--- src/rtl/lsu_ctrl.sv ---
// lsu_ctrl: single-outstanding RV32 LW/SW sequencer between register read and data memory.
// Define LSU_CTRL_TIMEOUT_EN to add a watchdog on the response wait (error code 11).
module lsu_ctrl #(
  parameter int XLEN    = 32,
  parameter int TIMEOUT = 16
) (
  input  logic            clk,
  input  logic            rst_n,
  input  logic            req_valid,
  output logic            req_ready,
  input  logic [31:0]     req_instr,
  input  logic [XLEN-1:0] req_rs1_val,
  input  logic [XLEN-1:0] req_rs2_val,
  output logic            mem_req_valid,
  input  logic            mem_req_ready,
  output logic [XLEN-1:0] mem_addr,
  output logic [XLEN-1:0] mem_wdata,
  output logic            mem_we,
  output logic [3:0]      mem_be,
  input  logic            mem_rsp_valid,
  input  logic [XLEN-1:0] mem_rdata,
  output logic            cmpl_valid,
  output logic [1:0]      cmpl_err,
  output logic            wb_valid,
  output logic [4:0]      wb_rd,
  output logic [XLEN-1:0] wb_data,
  output logic            busy
);

  typedef enum logic [1:0] {S_IDLE, S_ISSUE, S_WAIT, S_RESP} state_e;

  localparam logic [1:0] ERR_OK      = 2'b00;
  localparam logic [1:0] ERR_MISALGN = 2'b01;
  localparam logic [1:0] ERR_ILLEGAL = 2'b10;
  localparam logic [1:0] ERR_TIMEOUT = 2'b11;

  state_e          state_q, state_d;
  logic [XLEN-1:0] addr_q, addr_d;
  logic [XLEN-1:0] wdata_q, wdata_d;
  logic            we_q, we_d;
  logic [4:0]      rd_q, rd_d;
  logic [1:0]      err_q, err_d;
  logic [4:0]      wb_rd_q, wb_rd_d;
  logic [XLEN-1:0] wb_data_q, wb_data_d;

  logic [6:0]      opcode;
  logic [2:0]      funct3;
  logic            is_load, is_store, illegal;
  logic [11:0]     imm;
  logic [XLEN-1:0] eff_addr;
  logic            timed_out;
  logic            unused_instr;

  assign opcode   = req_instr[6:0];
  assign funct3   = req_instr[14:12];
  assign is_load  = (opcode == 7'b0000011);
  assign is_store = (opcode == 7'b0100011);
  assign illegal  = !(is_load || is_store) || (funct3 != 3'b010);
  assign imm      = is_store ? {req_instr[31:25], req_instr[11:7]} : req_instr[31:20];
  assign eff_addr = req_rs1_val + {{(XLEN-12){imm[11]}}, imm};
  // rs1 field index is resolved upstream; only its value arrives here
  assign unused_instr = ^req_instr[19:15];

`ifdef LSU_CTRL_TIMEOUT_EN
  localparam int CW = $clog2(TIMEOUT + 1);
  logic [CW-1:0] cnt_q, cnt_d;

  assign timed_out = (cnt_q == CW'(TIMEOUT - 1));

  always_comb begin
    cnt_d = cnt_q;
    if (state_q == S_ISSUE) begin
      cnt_d = '0;
    end else if (state_q == S_WAIT) begin
      cnt_d = cnt_q + CW'(1);
    end
  end

  always_ff @(posedge clk or negedge rst_n) begin
    if (!rst_n) begin
      cnt_q <= '0;
    end else begin
      cnt_q <= cnt_d;
    end
  end
`else
  logic unused_cfg;
  assign unused_cfg = (TIMEOUT > 0);
  assign timed_out  = 1'b0;
`endif

  always_comb begin
    state_d   = state_q;
    addr_d    = addr_q;
    wdata_d   = wdata_q;
    we_d      = we_q;
    rd_d      = rd_q;
    err_d     = err_q;
    wb_rd_d   = wb_rd_q;
    wb_data_d = wb_data_q;
    case (state_q)
      S_IDLE: begin
        if (req_valid) begin
          if (illegal) begin
            err_d   = ERR_ILLEGAL;
            state_d = S_RESP;
          end else if (eff_addr[1:0] != 2'b00) begin
            err_d   = ERR_MISALGN;
            state_d = S_RESP;
          end else begin
            err_d   = ERR_OK;
            addr_d  = eff_addr;
            wdata_d = req_rs2_val;
            we_d    = is_store;
            rd_d    = req_instr[11:7];
            state_d = S_ISSUE;
          end
        end
      end
      S_ISSUE: begin
        if (mem_req_ready) state_d = S_WAIT;
      end
      S_WAIT: begin
        // a response in the final counted cycle beats the watchdog
        if (mem_rsp_valid) begin
          state_d = S_RESP;
          if (!we_q && rd_q != 5'd0) begin
            wb_rd_d   = rd_q;
            wb_data_d = mem_rdata;
          end
        end else if (timed_out) begin
          err_d   = ERR_TIMEOUT;
          state_d = S_RESP;
        end
      end
      S_RESP: begin
        state_d = S_IDLE;
      end
      default: state_d = S_IDLE;
    endcase
  end

  always_ff @(posedge clk or negedge rst_n) begin
    if (!rst_n) begin
      state_q   <= S_IDLE;
      addr_q    <= '0;
      wdata_q   <= '0;
      we_q      <= 1'b0;
      rd_q      <= '0;
      err_q     <= ERR_OK;
      wb_rd_q   <= '0;
      wb_data_q <= '0;
    end else begin
      state_q   <= state_d;
      addr_q    <= addr_d;
      wdata_q   <= wdata_d;
      we_q      <= we_d;
      rd_q      <= rd_d;
      err_q     <= err_d;
      wb_rd_q   <= wb_rd_d;
      wb_data_q <= wb_data_d;
    end
  end

  assign req_ready     = (state_q == S_IDLE);
  assign busy          = (state_q != S_IDLE);
  assign mem_req_valid = (state_q == S_ISSUE);
  assign mem_addr      = addr_q;
  assign mem_wdata     = wdata_q;
  assign mem_we        = we_q;
  assign mem_be        = 4'hF;
  assign cmpl_valid    = (state_q == S_RESP);
  assign cmpl_err      = (state_q == S_RESP) ? err_q : ERR_OK;
  // err_q gates out the stale we_q/rd_q left behind by an error-path instruction
  assign wb_valid      = (state_q == S_RESP) && (err_q == ERR_OK) && !we_q && (rd_q != 5'd0);
  assign wb_rd         = wb_rd_q;
  assign wb_data       = wb_data_q;

endmodule

--- config.mk ---
export PLATFORM = asap7
export DESIGN_NAME = lsu_ctrl
export DESIGN_NICKNAME = d
export VERILOG_FILES = /design/src/rtl/lsu_ctrl.sv
export SDC_FILE = /design/constraint.sdc
export NUM_CORES = 1
export LEC_CHECK = 0
export ABC_CLOCK_PERIOD_IN_PS = 1498
export BUFFER_PORTS_ARGS = -buffer_cell BUFx2_ASAP7_75t_R
export CORE_ASPECT_RATIO = 1.5
export CORE_UTILIZATION = 28
export CORNER = WC
export CTS_BUF_LIST = BUFx2_ASAP7_75t_R BUFx4_ASAP7_75t_R BUFx8_ASAP7_75t_R
export DETAILED_ROUTE_END_ITERATION = 6
export SLEW_MARGIN = 20
export SYNTH_ARGS = -nofsm -noshare
export SYNTH_HDL_FRONTEND = slang
export SYNTH_SLANG_ARGS = --single-unit
--- constraint.sdc ---
# times in ps, capacitances in fF
create_clock -name clk -period 1498 [get_ports clk]
set_input_delay 299.6 -clock clk [delete_from_list [all_inputs] [get_ports clk]]
set_output_delay 299.6 -clock clk [all_outputs]
set_load 2 [all_outputs]
--- asap7_excerpts/config.mk ---
# From asap7/config.mk (excerpt)
# The design's config.mk overrides what is set with ?=.
export DONT_USE_CELLS          = *x1p*_ASAP7* *xp*_ASAP7*
export DONT_USE_CELLS          += SDF* ICG*
export MIN_ROUTING_LAYER       ?= M2
export MIN_CLK_ROUTING_LAYER   ?= M4
export MAX_ROUTING_LAYER       ?= M7
--- asap7_excerpts/tech.lef ---
# From asap7/lef/asap7_tech_1x_201209.lef (excerpt)
LAYER M2
  TYPE ROUTING ;
  DIRECTION HORIZONTAL ;
  WIDTH 0.018 ;
  PITCH 0.045 0.036 ;
END M2
LAYER M3
  TYPE ROUTING ;
  DIRECTION VERTICAL ;
  PITCH 0.036 ;
  WIDTH 0.018 ;
END M3
LAYER M4
  TYPE ROUTING ;
  DIRECTION HORIZONTAL ;
  PITCH 0.048 ;
  WIDTH 0.024 ;
END M4
LAYER M5
  TYPE ROUTING ;
  DIRECTION VERTICAL ;
  PITCH 0.048 ;
  WIDTH 0.024 ;
END M5
LAYER M6
  TYPE ROUTING ;
  DIRECTION HORIZONTAL ;
  PITCH 0.064 ;
  WIDTH 0.032 ;
END M6
LAYER M7
  TYPE ROUTING ;
  DIRECTION VERTICAL ;
  PITCH 0.064 ;
  WIDTH 0.032 ;
  TYPE ROUTING ;
  DIRECTION VERTICAL ;
END M7
# From asap7/lef/asap7sc7p5t_28_R_1x_220121a.lef (excerpt)
SITE asap7sc7p5t
  CLASS CORE ;
  SIZE 0.054 BY 0.270 ;
END asap7sc7p5t
--- asap7_excerpts/setRC.tcl ---
# From asap7/setRC.tcl (excerpt)
# Resistance in kohm and capacitance in fF, per um of wire. Final timing uses extracted values instead.
set_layer_rc -layer M2 -resistance 4.62311E-02 -capacitance 1.84542E-01
set_layer_rc -layer M3 -resistance 3.63251E-02 -capacitance 1.53955E-01
set_layer_rc -layer M4 -resistance 2.03083E-02 -capacitance 1.89434E-01
set_layer_rc -layer M5 -resistance 1.93005E-02 -capacitance 1.71593E-01
set_layer_rc -layer M6 -resistance 1.18619E-02 -capacitance 1.76146E-01
set_layer_rc -layer M7 -resistance 1.25311E-02 -capacitance 1.47030E-01
set_wire_rc -signal -resistance 3.23151E-02 -capacitance 1.73323E-01
set_wire_rc -clock -resistance 5.13971E-02 -capacitance 1.44549E-01
--- asap7_excerpts/cells.lib ---
/* Excerpt of the cell library that the flow read, with its values unchanged. It holds, for a
   selection of cell families, the type with the most total area after synthesis of the first run.
   It also covers part of the worst setup path after synthesis of the first run. Some of that path's
   arcs have their delay table, in full. The other tables are samples, cut to their first index
   points. All files have the units and conditions of the first. Other cells, attributes and tables
   are omitted. */
/* asap7/lib/NLDM/asap7sc7p5t_AO_RVT_SS_nldm_211120.lib.gz */
library (asap7sc7p5t_AO_RVT_SS_nldm_211120) {
  delay_model : table_lookup;
  capacitive_load_unit (1,ff);
  leakage_power_unit : "1pW";
  time_unit : "1ps";
  voltage_unit : "1V";
  input_threshold_pct_fall : 50;
  input_threshold_pct_rise : 50;
  nom_temperature : 100;
  nom_voltage : 0.63;
  output_threshold_pct_fall : 50;
  output_threshold_pct_rise : 50;
  slew_lower_threshold_pct_fall : 10;
  slew_lower_threshold_pct_rise : 10;
  slew_upper_threshold_pct_fall : 90;
  slew_upper_threshold_pct_rise : 90;
  operating_conditions (PVT_0P63V_100C) {
    process : 1;
    temperature : 100;
    voltage : 0.63;
  }
  power_lut_template (power_template_7x7_x1) {
    variable_1 : input_transition_time;
    variable_2 : total_output_net_capacitance;
  }
  cell (AO21x1_ASAP7_75t_R) {
    area : 0.08748;
    leakage_power () {
      value : 1595.57;
    }
    pin (Y) {
      direction : output;
      function : "(A1 * A2) + (B)";
      internal_power () {
        related_pin : "B";
        when : "(!A1 * !A2)";
        rise_power (power_template_7x7_x1) {
          index_1 ("5, 10, 20");
          index_2 ("0.72, 1.44, 2.88");
          values ( \
            "0.0825674, 0.085276, 0.087346", \
            "0.0801757, 0.0829891, 0.0852547", \
            "0.0757783, 0.0782676, 0.0810863" \
          );
        }
      }
    }
    pin (A1) {
      direction : input;
      capacitance : 0.514506;
      rise_capacitance : 0.514506;
      fall_capacitance : 0.50706;
    }
    pin (A2) {
      direction : input;
      capacitance : 0.528252;
      rise_capacitance : 0.528014;
      fall_capacitance : 0.528252;
    }
    pin (B) {
      direction : input;
      capacitance : 0.529141;
      rise_capacitance : 0.525341;
      fall_capacitance : 0.529141;
    }
  }
}
/* asap7/lib/NLDM/asap7sc7p5t_INVBUF_RVT_SS_nldm_220122.lib.gz */
library (asap7sc7p5t_INVBUF_RVT_SS_nldm_211120) {
  lu_table_template (delay_template_7x7_x1) {
    variable_1 : input_net_transition;
    variable_2 : total_output_net_capacitance;
  }
  cell (BUFx2_ASAP7_75t_R) {
    area : 0.0729;
    pin (Y) {
      direction : output;
      function : "A";
      timing () {
        related_pin : "A";
        timing_sense : positive_unate;
        timing_type : combinational;
        cell_fall (delay_template_7x7_x1) {
          index_1 ("5, 10, 20, 40, 80, 160, 320");
          index_2 ("1.44, 2.88, 5.76, 11.52, 23.04, 46.08, 92.16");
          values ( \
            "27.6902, 32.3373, 40.2369, 54.6986, 82.7959, 138.678, 250.223", \
            "29.3422, 33.9744, 41.8852, 56.3616, 84.4575, 140.361, 251.908", \
            "32.9584, 37.607, 45.5072, 60.0092, 88.1342, 144.035, 255.588", \
            "39.9892, 44.6455, 52.5143, 66.8659, 94.9252, 150.788, 262.339", \
            "51.0861, 56.051, 64.2226, 78.8034, 106.827, 162.144, 273.686", \
            "65.5947, 71.0918, 79.6918, 94.6481, 122.853, 178.479, 288.892", \
            "84.2326, 90.3932, 99.7744, 115.247, 143.56, 199.475, 310.949" \
          );
        }
      }
    }
    pin (A) {
      direction : input;
      capacitance : 0.5065;
      rise_capacitance : 0.5065;
      fall_capacitance : 0.506375;
    }
  }
  cell (INVx1_ASAP7_75t_R) {
    area : 0.04374;
    leakage_power () {
      value : 707.158;
    }
    pin (Y) {
      direction : output;
      function : "!A";
    }
    pin (A) {
      direction : input;
      capacitance : 0.578766;
      rise_capacitance : 0.578766;
      fall_capacitance : 0.578112;
    }
  }
}
/* asap7/lib/NLDM/asap7sc7p5t_SEQ_RVT_SS_nldm_220123.lib */
library (asap7sc7p5t_SEQ_RVT_SS_nldm_220123) {
  power_lut_template (passive_power_template_7x1) {
    variable_1 : input_transition_time;
  }
  cell (DFFASRHQNx1_ASAP7_75t_R) {
    area : 0.37908;
    leakage_power () {
      value : 4004.39;
    }
    pin (QN) {
      direction : output;
      function : "IQN";
    }
    pin (CLK) {
      direction : input;
      capacitance : 0.433982;
      rise_capacitance : 0.433982;
      fall_capacitance : 0.433396;
      internal_power () {
        when : "(!D * !RESETN * !SETN * !QN)";
        rise_power (passive_power_template_7x1) {
          index_1 ("5, 10");
          values ( \
            "0.212268, 0.210696" \
          );
        }
      }
    }
    pin (D) {
      direction : input;
      capacitance : 0.527811;
      rise_capacitance : 0.527811;
      fall_capacitance : 0.521693;
    }
    pin (RESETN) {
      direction : input;
      capacitance : 0.704025;
      rise_capacitance : 0.704025;
      fall_capacitance : 0.701066;
    }
    pin (SETN) {
      direction : input;
      capacitance : 1.02641;
      rise_capacitance : 1.02641;
      fall_capacitance : 1.0259;
    }
    ff (IQN,IQNN) {
      clear : "!SETN";
      clocked_on : "CLK";
      next_state : "!D";
      preset : "!RESETN";
    }
  }
}
/* asap7/lib/NLDM/asap7sc7p5t_SIMPLE_RVT_SS_nldm_211120.lib.gz */
library (asap7sc7p5t_SIMPLE_RVT_SS_nldm_211120) {
  lu_table_template (delay_template_7x7_x1) {
    variable_1 : input_net_transition;
    variable_2 : total_output_net_capacitance;
  }
  cell (AND2x2_ASAP7_75t_R) {
    area : 0.08748;
    pin (Y) {
      direction : output;
      function : "(A * B)";
      timing () {
        related_pin : "B";
        timing_sense : positive_unate;
        timing_type : combinational;
        cell_fall (delay_template_7x7_x1) {
          index_1 ("5, 10, 20, 40, 80, 160, 320");
          index_2 ("1.44, 2.88, 5.76, 11.52, 23.04, 46.08, 92.16");
          values ( \
            "28.4799, 33.1928, 41.1152, 55.6228, 83.7529, 139.663, 251.243", \
            "30.1334, 34.8366, 42.7967, 57.3146, 85.4659, 141.352, 252.937", \
            "33.7086, 38.4094, 46.3877, 60.9097, 89.1309, 145.002, 256.54", \
            "40.9098, 45.5245, 53.4123, 67.8477, 96.0312, 151.862, 263.44", \
            "52.0512, 57.0897, 65.2995, 79.9126, 107.983, 163.351, 274.894", \
            "67.3305, 72.7524, 81.4372, 96.4364, 124.595, 180.207, 290.629", \
            "87.5312, 93.6967, 103.125, 118.586, 147.11, 203.057, 314.595" \
          );
        }
      }
    }
    pin (A) {
      direction : input;
      capacitance : 0.447496;
      rise_capacitance : 0.447496;
      fall_capacitance : 0.437154;
    }
    pin (B) {
      direction : input;
      capacitance : 0.490388;
      rise_capacitance : 0.489888;
      fall_capacitance : 0.490388;
    }
  }
  cell (AND3x1_ASAP7_75t_R) {
    area : 0.08748;
    leakage_power () {
      value : 1507.8;
    }
    pin (Y) {
      direction : output;
      function : "(A * B * C)";
    }
    pin (A) {
      direction : input;
      capacitance : 0.548668;
      rise_capacitance : 0.547046;
      fall_capacitance : 0.548668;
    }
    pin (B) {
      direction : input;
      capacitance : 0.511133;
      rise_capacitance : 0.511133;
      fall_capacitance : 0.501984;
    }
    pin (C) {
      direction : input;
      capacitance : 0.510343;
      rise_capacitance : 0.510343;
      fall_capacitance : 0.499426;
    }
  }
}
Word-level counts from Yosys, hierarchy flattened
Cells that the tools add are included.
{"block": "classes", "addsub": 1, "mul": 0, "n_div": 0, "order_cmp": 0, "eq_ne": 9, "shifts": 0, "muxes": 10, "bitwise": 2, "n_reduce_logical": 17}
{"op": "$add A32 B32 Y32", "count": 1}
{"op": "$mux W2", "count": 7}
{"op": "$pmux W2 S4", "count": 1}
{"op": "$eq A7 B2 Y1 const B", "count": 1}
{"op": "$eq A7 B6 Y1 const B", "count": 1}
{"op": "$reduce_and A3 Y1", "count": 2}
{"op": "$mux W5", "count": 1}
{"op": "$reduce_bool A5 Y1", "count": 1}
{"op": "$eq A2 B2 Y1 const B", "count": 2}
{"op": "$logic_and A1 B1 Y1", "count": 4}
{"op": "$logic_not A2 Y1", "count": 2}
{"op": "$ne A2 B2 Y1 const B", "count": 2}
{"op": "$reduce_and A4 Y1", "count": 1}
{"op": "$reduce_bool A2 Y1", "count": 2}
{"op": "$ne A3 B2 Y1 const B", "count": 1}
{"op": "$eq A2 B1 Y1 const B", "count": 1}
{"op": "$logic_not A1 Y1", "count": 2}
{"op": "$logic_or A1 B1 Y1", "count": 2}
{"op": "$ne A2 B1 Y1 const B", "count": 1}
{"op": "$not A1 Y1", "count": 2}
{"op": "$reduce_and A2 Y1", "count": 1}
{"op": "$mux W1", "count": 1}
{"block": "word_totals", "reg_bits": 111, "latchBits": 0, "ramBits": 0, "romBits": 0, "inputBits": 133, "out_inout_bits": 113, "word_cells": 47, "mem_count": 0}

Logic depth before layout (Yosys ltp)
Gate-level depths: netlist of the first run.
{"block": "logic_depth", "ltp_word": 8, "ltp_mapped": 14, "ltp_nobuf": 13}

Worst setup path before layout of the first run
No wires, ideal clock.
{"block": "synth_timing", "path_kind": "input-to-reg", "startpoint": "input port req_instr[6]", "endpoint": "register addr_q[28] (netlist: mem_addr[28])", "arrival_time_ps": 963.1, "required_ps": 1486.8, "path_slack_ps": 523.8, "path_stages": 14, "n_path_buf": 1, "path_cell_list": "OR2x2 OR4x2 AO21x1 AND2x2 FAx1 INVx1 OA211x2 AO221x1 AO221x1 AO21x1 AO221x1 OR4x1 OA211x2 BUFx2"}
{"block": "synth_via", "elab_chain_len": 6, "word_cells_on_any_way": 11, "classes_between": "1 x add/sub; 2 x eq/ne; 1 x mux; 2 x bitwise; 5 x reduce/logical"}
{"item": "start, declared", "line_no": "11", "source": "input logic [31:0] req_instr,"}
{"item": "$eq A7 B6 Y1 / $eq A7 B2 Y1 (equally long branches)", "line_no": "57, 56"}
{"item": "$mux W5 / $logic_or A1 B1 Y1 (equally long branches)", "line_no": "59, 58"}
{"item": "$add A32 B32 Y32 / $logic_not A1 Y1 (equally long branches)", "line_no": "60, 58"}
{"item": "$reduce_bool A2 Y1 / $logic_or A1 B1 Y1 (equally long branches)", "line_no": "107, 58"}
{"item": "$not A1 Y1 (no source line)"}
{"item": "$reduce_and A4 Y1 (no source line)"}
{"item": "end signal, assigned", "line_no": "155", "source": "addr_q <= addr_d;"}
{"item": "end, declared", "line_no": "38", "source": "logic [XLEN-1:0] addr_q, addr_d;"}
Parallel ways exist; a longest one is shown, timed or not.
A chain may end at the register's enable or synchronous reset.

Worst setup path after layout of the first run
{"block": "layout_timing", "startpoint": "input port req_instr[6]", "endpoint": "register addr_q[27] (netlist: mem_addr[27])"}
The elaborated chain is that of the path after synthesis.

Use of the excerpt's cells after synthesis of the first run
{"cell_type": "DFFASRHQNx1", "count": 111, "area_um2": 42.078}
{"cell_type": "AO21x1", "count": 131, "area_um2": 11.460}
{"cell_type": "AND3x1", "count": 70, "area_um2": 6.124}
{"cell_type": "INVx1", "count": 135, "area_um2": 5.905}
{"cell_type": "BUFx2", "count": 57, "area_um2": 4.155}
{"cell_type": "AND2x2", "count": 33, "area_um2": 2.887}
{"cell_type": "types not in the excerpt (33)", "count": 306, "area_um2": 35.050}
{"cell_type": "total", "count": 843, "area_um2": 107.659}

Cell delays on the worst setup path before layout of the first run
No wires, ideal clock.
{"block": "synth_launch", "path_kind": "input-to-reg", "input_arrival_ps": 299.6}
{"cell_type": "OR2x2", "arc": "A -> Y", "edges": "fall -> fall", "in_slew_ps": 0.0, "load_fF": 0.96, "arc_delay_ps": 32.4, "t_out_ps": 332.0}
{"cell_type": "OR4x2", "arc": "D -> Y", "edges": "fall -> fall", "in_slew_ps": 15.2, "load_fF": 4.43, "arc_delay_ps": 86.1, "t_out_ps": 418.0}
{"cell_type": "AO21x1", "arc": "A2 -> Y", "edges": "fall -> fall", "in_slew_ps": 44.0, "load_fF": 1.26, "arc_delay_ps": 42.7, "t_out_ps": 460.7}
{"cell_type": "AND2x2", "arc": "B -> Y", "edges": "fall -> fall", "in_slew_ps": 20.9, "load_fF": 1.40, "arc_delay_ps": 33.9, "t_out_ps": 494.6}
{"cell_type": "FAx1", "arc": "CI -> CON", "edges": "fall -> rise", "in_slew_ps": 15.3, "load_fF": 1.36, "arc_delay_ps": 39.2, "t_out_ps": 533.8}
{"cell_type": "INVx1", "arc": "A -> Y", "edges": "rise -> fall", "in_slew_ps": 71.4, "load_fF": 0.37, "arc_delay_ps": 19.2, "t_out_ps": 553.1}
{"cell_type": "OA211x2", "arc": "C -> Y", "edges": "fall -> fall", "in_slew_ps": 20.4, "load_fF": 0.98, "arc_delay_ps": 58.4, "t_out_ps": 611.4}
{"cell_type": "AO221x1", "arc": "C -> Y", "edges": "fall -> fall", "in_slew_ps": 22.1, "load_fF": 0.45, "arc_delay_ps": 46.3, "t_out_ps": 657.8}
{"cell_type": "AO221x1", "arc": "B2 -> Y", "edges": "fall -> fall", "in_slew_ps": 16.5, "load_fF": 1.92, "arc_delay_ps": 53.3, "t_out_ps": 711.0}
{"cell_type": "AO21x1", "arc": "A1 -> Y", "edges": "fall -> fall", "in_slew_ps": 31.0, "load_fF": 3.38, "arc_delay_ps": 52.3, "t_out_ps": 763.4}
{"cell_type": "AO221x1", "arc": "B2 -> Y", "edges": "fall -> fall", "in_slew_ps": 40.5, "load_fF": 1.40, "arc_delay_ps": 56.5, "t_out_ps": 819.8}
{"cell_type": "OR4x1", "arc": "D -> Y", "edges": "fall -> fall", "in_slew_ps": 26.1, "load_fF": 0.37, "arc_delay_ps": 57.6, "t_out_ps": 877.4}
{"cell_type": "OA211x2", "arc": "C -> Y", "edges": "fall -> fall", "in_slew_ps": 18.8, "load_fF": 0.51, "arc_delay_ps": 55.8, "t_out_ps": 933.2}
{"cell_type": "BUFx2", "arc": "A -> Y", "edges": "fall -> fall", "in_slew_ps": 19.7, "load_fF": 0.52, "arc_delay_ps": 29.9, "t_out_ps": 963.1}
{"block": "synth_path_end", "arrival_time_ps": 963.1, "required_ps": 1486.8, "path_slack_ps": 523.8}

==> impl_results.md, run 1 <==
- CP Buf/Inv Count: 2
- Fmax: 1060 MHz
- Post-synthesis cell type count: 39
- Core Rows: 88
- Slew @ Worst Pin: 229 ps
- Initial core utilization: 0.283
- Netlist Area Pre-Place: 108 um^2
- Post-CTS Resized: 0
- Wire length on M3: 1450 um
- Clk slew on worst S/H paths: 32 ps
- Vias after detailed routing: 8675
- Total Routed Length: 2910 um
- Pwr per Cell Area: 1510 mW/mm^2
- Hold Vio Cnt, Final: 0
- Finish-stage setup viols: 0
- Slew Limit Fails: 0
- Average wire per standard cell: 2.18 um
- # port buffers: 236
- DRC: 0
- Synthesis-stage register bit count: 111
- Syn Area/Cell: 0.128 um^2
- Max_slew headroom: 0.285
- Routed Antenna Nets: 0
- RSZ-0062 raised after global routing: no
- Post-CTS Setup Inserts: 0
- Vias in the first global route: 8079
- Peak per-stage delay on the critical path: 98 ps
- All-Layer GR Usage: 0.0737
- Wl on M2: 985 um
- Nets: 1287
- Hold Path Class: reg -> reg
- Synth warn: 1
- Die area: 469 um^2
- CP arrival: 1001 ps
- Total clock sinks: 111
- Root buffer cell: BUFx8
- DR iter-0 viols: 200
- Max Root-Sink Buffers: 2
- Seq/Total Area, Yosys: 0.391
- Crit path required time: 1553 ps
- CP Cell Sequence: BUFx2 -> OR2x2 -> OR4x2 -> AO21x1 -> AND2x2 -> FAx1 -> AND2x2 -> NAND2x1 -> BUFx3 -> OR2x2 -> AO211x2 -> OA211x2
- Synth-to-Final Area Change: 24.9%
- Vias/cell: 6.50
- Most common cell after layout, fill and taps aside: BUFx2
- Setup_tns: 0 ps
- Post-synthesis cell count: 843
- Final min period: 947 ps
- CTS buffer count: 9
- CTS tree: done
- Maximum VDD drop: 0.00103 V
- Grt ovf: 0
- Crit-path slowest cell: BUFx3
- Io pins: 246
- Status: completed
- Largest net degree at the start of global routing: 75
- Worst setup path class: in -> reg
- Die W: 18.0 um
- Core box area: 380 um^2
- GP Congestion: 0.556
- First-pass GRT wire length: 4350 um
- CTS H-tree lvls: 3
- Period utilization: 0.632
- Startpoint types: primary input
- CP Capture Type: flop
- Pre-Repair DR Iteration Count: 4
- Routed wl M4: 269 um
- Clk Latency, worst-skew pair: 85 ps
- Die height: 26.0 um
- Max-cap violation count: 0
- Static leakage: 1410 nW
- Hold buffer count at CTS: 0
- Critical path's top delay family: simple AND/OR/NAND/NOR gates
- DP Wirelength: 2280 um
- Crit path max fanout: 41
- Max Clock Skew: 6.35 ps
- Ant diodes: 0
- Power after layout: 204 uW
- Most frequent cells in the layout: 240 x BUFx2, 135 x INVx1, 131 x AO21x1, 115 x TIEHIx1, 111 x DFFASRHQNx1
- Share of cells above drive strength 1: 0.364
- Post-layout util: 0.354
-- cells by family after synthesis --
| family | synth area share |
|---|---|
| xor gates and xnor gates | 0.0687 |
| other | 0.000406 |
| and+or+nand+nor | 0.212 |
| buffers and inverters | 0.0956 |
| adders and majority gates | 0.0116 |
| AOI/OAI and AO/OA | 0.221 |
| DFF | 0.391 |
-- final cells by class --
cell class                      count  area [um^2]
Timing Repair Buffer              244         17.9
Tap cell                          176         5.13
Tie cell                          115         5.03
Clock inverter                      7         1.53
Sequential cell                   111         42.1
Fill cell                        1888          245
Clock buffer                        9         1.57
Multi-Input combinational cell    537         55.2
Inverter                          135         5.90
-- metrics by stage --
stage / hold slack (ps) / instances / area (um^2) / setup slack (ps)
3_3_place_gp: 88.5 / 1318 / 131 / 467
6_report: 89.1 / 1334 / 134 / 551
2_1_floorplan: 83.9 / 957 / 113 / 524
3_5_place_dp: 89.6 / 1318 / 131 / 458
5_1_grt: 92.4 / 1334 / 134 / 531
4_1_cts: 90.1 / 1334 / 134 / 555
-- registers in the layout (all words and copies together), names as in the netlist --
signal,count
mem_addr,32
mem_wdata,32
wb_data,32
rd_q,5
wb_rd,5
err_q,2
state_q,2
mem_we,1
-- final timing paths --
kind / from / endpoint / slack [ps] / cells past startpoint
hold reg to reg: err_q[0]$_DFFE_PN0P_ / err_q[0]$_DFFE_PN0P_ / 89 / 1
setup / recovery: req_instr[6] / mem_addr[27]$_DFFE_PN0P_ / 551 / 12
hold / removal: err_q[0]$_DFFE_PN0P_ / err_q[0]$_DFFE_PN0P_ / 89 / 1
max in group asynchronous: rst_n / mem_wdata[14]$_DFFE_PN0P_ / 1057 / 2
setup reg to reg: state_q[0]$_DFFE_PN0P_ / mem_addr[24]$_DFFE_PN0P_ / 774 / 9
min in group asynchronous: rst_n / wb_data[16]$_DFFE_PN0P_ / 227 / 1
-- synthesized netlist by cell type (all sizes together) --
| library cell | n | share of area |
|---|---|---|
| OR3 | 17 | 0.014 |
| OA21 | 40 | 0.038 |
| AND3 | 70 | 0.057 |
| AOI211 | 3 | 0.0049 |
| OAI22 | 1 | 0.0014 |
| XOR2 | 28 | 0.042 |
| AND2 | 33 | 0.027 |
| AO21 | 131 | 0.11 |
| NAND2 | 22 | 0.018 |
| XNOR2 | 18 | 0.027 |
| AND4 | 10 | 0.0095 |
| NOR2 | 55 | 0.045 |
| OAI21 | 6 | 0.0065 |
| INV | 135 | 0.055 |
| OR4 | 11 | 0.011 |
| NAND3 | 1 | 0.0015 |
| NOR3 | 3 | 0.0045 |
| AO221 | 7 | 0.0095 |
| DFFASRHQN | 111 | 0.39 |
| AO32 | 9 | 0.0098 |
| BUF | 59 | 0.041 |
| AO22 | 3 | 0.0037 |
| OR5 | 7 | 0.0076 |
| OA211 | 20 | 0.022 |
| AO31 | 1 | 0.0022 |
| AOI21 | 7 | 0.0076 |
| MAJ | 8 | 0.0098 |
| AOI22 | 1 | 0.0014 |
| AOI221 | 2 | 0.0038 |
| FA | 1 | 0.0019 |
| OA31 | 1 | 0.0020 |
| AO211 | 1 | 0.0022 |
| TIEHI | 1 | 0.00041 |
| OR2 | 12 | 0.0098 |
| AND5 | 8 | 0.0087 |
-- report_power, final --
part / total, mW / internal, mW / switching (mW)
Combinational: 0.0821 / 0.0389 / 0.0420
Sequential: 0.0738 / 0.0651 / 0.00844
Clock: 0.0476 / 0.0193 / 0.0282
Total: 0.204 / 0.123 / 0.0787
-- metal layers --
layer / vias up / track usage / part of all wire
M1: 3325 / - / -
M2: 4683 / 0.146 / 0.34
M3: 511 / 0.155 / 0.50
M4: 154 / 0.0246 / 0.093
M5: 2 / 0.0334 / 0.068
M6: 0 / 0 / 0
M7: - / 0 / 0
Power figures use the tool's default switching activity.
==> run 2: changes to the inputs <==
--- a/config.mk
+++ b/config.mk
@@ -5,7 +5,7 @@
 export SDC_FILE = /design/constraint.sdc
 export NUM_CORES = 1
 export LEC_CHECK = 0
-export ABC_CLOCK_PERIOD_IN_PS = 1498
+export ABC_CLOCK_PERIOD_IN_PS = 980
 export BUFFER_PORTS_ARGS = -buffer_cell BUFx2_ASAP7_75t_R
 export CORE_ASPECT_RATIO = 1.5
 export CORE_UTILIZATION = 28
==> constraint.sdc (replaced) <==
# times in ps, capacitances in fF
create_clock -name clk -period 980 [get_ports clk]
set_input_delay 196 -clock clk [delete_from_list [all_inputs] [get_ports clk]]
set_output_delay 196 -clock clk [all_outputs]
set_load 2 [all_outputs]
==> impl_results.md, run 2 (synthesis gave the netlist of run 1 again) <==
- Die area: 469 um^2 (unchanged)
- Most frequent cells in the layout: 239 x BUFx2, 135 x INVx1, 131 x AO21x1, 115 x TIEHIx1, 111 x DFFASRHQNx1
- Vias after detailed routing: 8683 (+0.092%)
- Initial core utilization: 0.283 (unchanged)
- Post-CTS Setup Inserts: 0 (unchanged)
- CTS buffer count: 9 (unchanged)
- Startpoint types: primary input
- Maximum VDD drop: 0.00152 V (+46%)
- RSZ-0062 raised after global routing: no
- Crit path required time: 1055 ps (-497 ps)
- Power after layout: 312 uW (+53%)
- Clk Latency, worst-skew pair: 85 ps (about the same)
- Max Root-Sink Buffers: 2 (unchanged)
- GP Congestion: 0.563 (+1.3%)
- Routed wl M4: 281 um (+4.5%)
- Die height: 26.0 um (unchanged)
- Period utilization: 0.850
- Hold Vio Cnt, Final: 0 (unchanged)
- Final min period: 833 ps
- Total clock sinks: 111 (unchanged)
- CTS tree: done
- CTS H-tree lvls: 3 (unchanged)
- Total Routed Length: 2910 um (about the same)
- Die W: 18.0 um (unchanged)
- Wire length on M3: 1440 um (-1.0%)
- Pwr per Cell Area: 2300 mW/mm^2 (+52%)
- Worst setup path class: in -> reg
- Slew @ Worst Pin: 237 ps (+8.22 ps)
- All-Layer GR Usage: 0.0740 (+0.000274)
- Core box area: 380 um^2 (unchanged)
- Synth-to-Final Area Change: 26.1%
- Hold Path Class: reg -> reg
- Ant diodes: 0 (unchanged)
- Setup_tns: 0 ps (unchanged)
- Largest net degree at the start of global routing: 58 (-23%)
- Grt ovf: 0 (unchanged)
- Vias/cell: 6.48 (-0.36%)
- Most common cell after layout, fill and taps aside: BUFx2
- Status: completed
- Average wire per standard cell: 2.17 um (-0.41%)
- DP Wirelength: 2280 um (-0.11%)
- Finish-stage setup viols: 0 (unchanged)
- Root buffer cell: BUFx8
- DRC: 0 (unchanged)
- Hold buffer count at CTS: 0 (unchanged)
- Design area: 136 um^2 (+1.0%)
- Wl on M2: 987 um (+0.20%)
- Crit-path slowest cell: OR4x2
- Post-CTS Resized: 0 (unchanged)
- Nets: 1293 (+0.47%)
- Clk slew on worst S/H paths: 33 ps (about the same)
- Worst path most repeated cell: AO221x1
- Io pins: 246 (unchanged)
- CP Cell Sequence: BUFx2 -> OR2x2 -> OR4x2 -> AO21x1 -> AND2x2 -> FAx1 -> INVx1 -> OA211x2 -> AO221x1 -> AO221x1 -> AO21x1 -> AO221x1 -> OR4x1 -> OA211x2
- Fmax: 1200 MHz
- DR iter-0 viols: 198 (-1.0%)
- CP arrival: 908 ps (-93 ps)
- Max_slew headroom: 0.259 (-0.0257)
- Share of cells above drive strength 1: 0.368 (+0.00328)
- Post-layout util: 0.358 (+0.00357)
- First-pass GRT wire length: 4380 um (+0.71%)
- Slew Limit Fails: 0 (unchanged)
- DP Area: 132 um^2 (+0.17%)
- CP Capture Type: flop
- Pre-Repair DR Iteration Count: 4 (unchanged)
- # port buffers: 236 (unchanged)
- Peak per-stage delay on the critical path: 90 ps (-8 ps)
- Core Rows: 88 (unchanged)
- Max-cap violation count: 0 (unchanged)
- Crit path max fanout: 9 (-78%)
- Static leakage: 1460 nW (+3.6%)
- Routed Antenna Nets: 0 (unchanged)
- Max Clock Skew: 7.10 ps (+0.749 ps)
- Vias in the first global route: 8065 (-0.17%)
==> run 2: area by class of cell <==
cell class / count / area, um^2
Clock buffer: 9 / 1.57
Clock inverter: 7 / 1.62
Fill cell: 1944 / 244
Inverter: 135 / 5.90
Multi-Input combinational cell: 537 / 55.2
Sequential cell: 111 / 42.1
Tap cell: 176 / 5.13
Tie cell: 115 / 5.03
Timing Repair Buffer: 250 / 19.2
==> run 2: through the flow <==
step | std cells | setup slack, ps | hold WS [ps]
finish | 1340 | 147 | 90.4
CTS | 1336 | 153 | 90.8
global route | 1340 | 133 | 94.6
global placement | 1320 | 66.1 | 87.7
detailed placement | 1320 | 62.3 | 90.9
floorplan | 957 | 109 | 83.9
==> run 2: final timing paths <==
path	startpoint	cells after the start	slack [ps]	endpoint
max in group asynchronous	rst_n	2	630	mem_wdata[7]$_DFFE_PN0P_
min reg2reg	err_q[0]$_DFFE_PN0P_	1	90	err_q[0]$_DFFE_PN0P_
max	req_instr[6]	14	147	mem_addr[28]$_DFFE_PN0P_
max reg2reg	state_q[0]$_DFFE_PN0P_	9	341	mem_addr[24]$_DFFE_PN0P_
min	err_q[0]$_DFFE_PN0P_	1	90	err_q[0]$_DFFE_PN0P_
min in group asynchronous	rst_n	1	122	wb_data[16]$_DFFE_PN0P_
==> run 2: routing by layer <==
layer,share of wire,vias to the layer above,track usage
M7,0,-,0
M6,0,0,0
M5,0.069,0,0.0354
M4,0.097,134,0.0272
M3,0.49,475,0.155
M2,0.34,4738,0.143
M1,-,3336,-
==> run 2: worst max-delay path, delay by kind of cell <==
| family | cells | cell delay (ps) |
|---|---|---|
| buffers and inverters | 2 | 47 |
| AOI/OAI and AO/OA | 7 | 396 |
| and+or+nand+nor | 4 | 222 |
| adders and majority gates | 1 | 43 |
==> run 2: power breakdown <==
part	total, mW	internal [mW]	switching (mW)
sequential	0.113	0.0995	0.0128
clock	0.0721	0.0293	0.0428
combinational	0.128	0.0617	0.0647
total	0.312	0.190	0.120
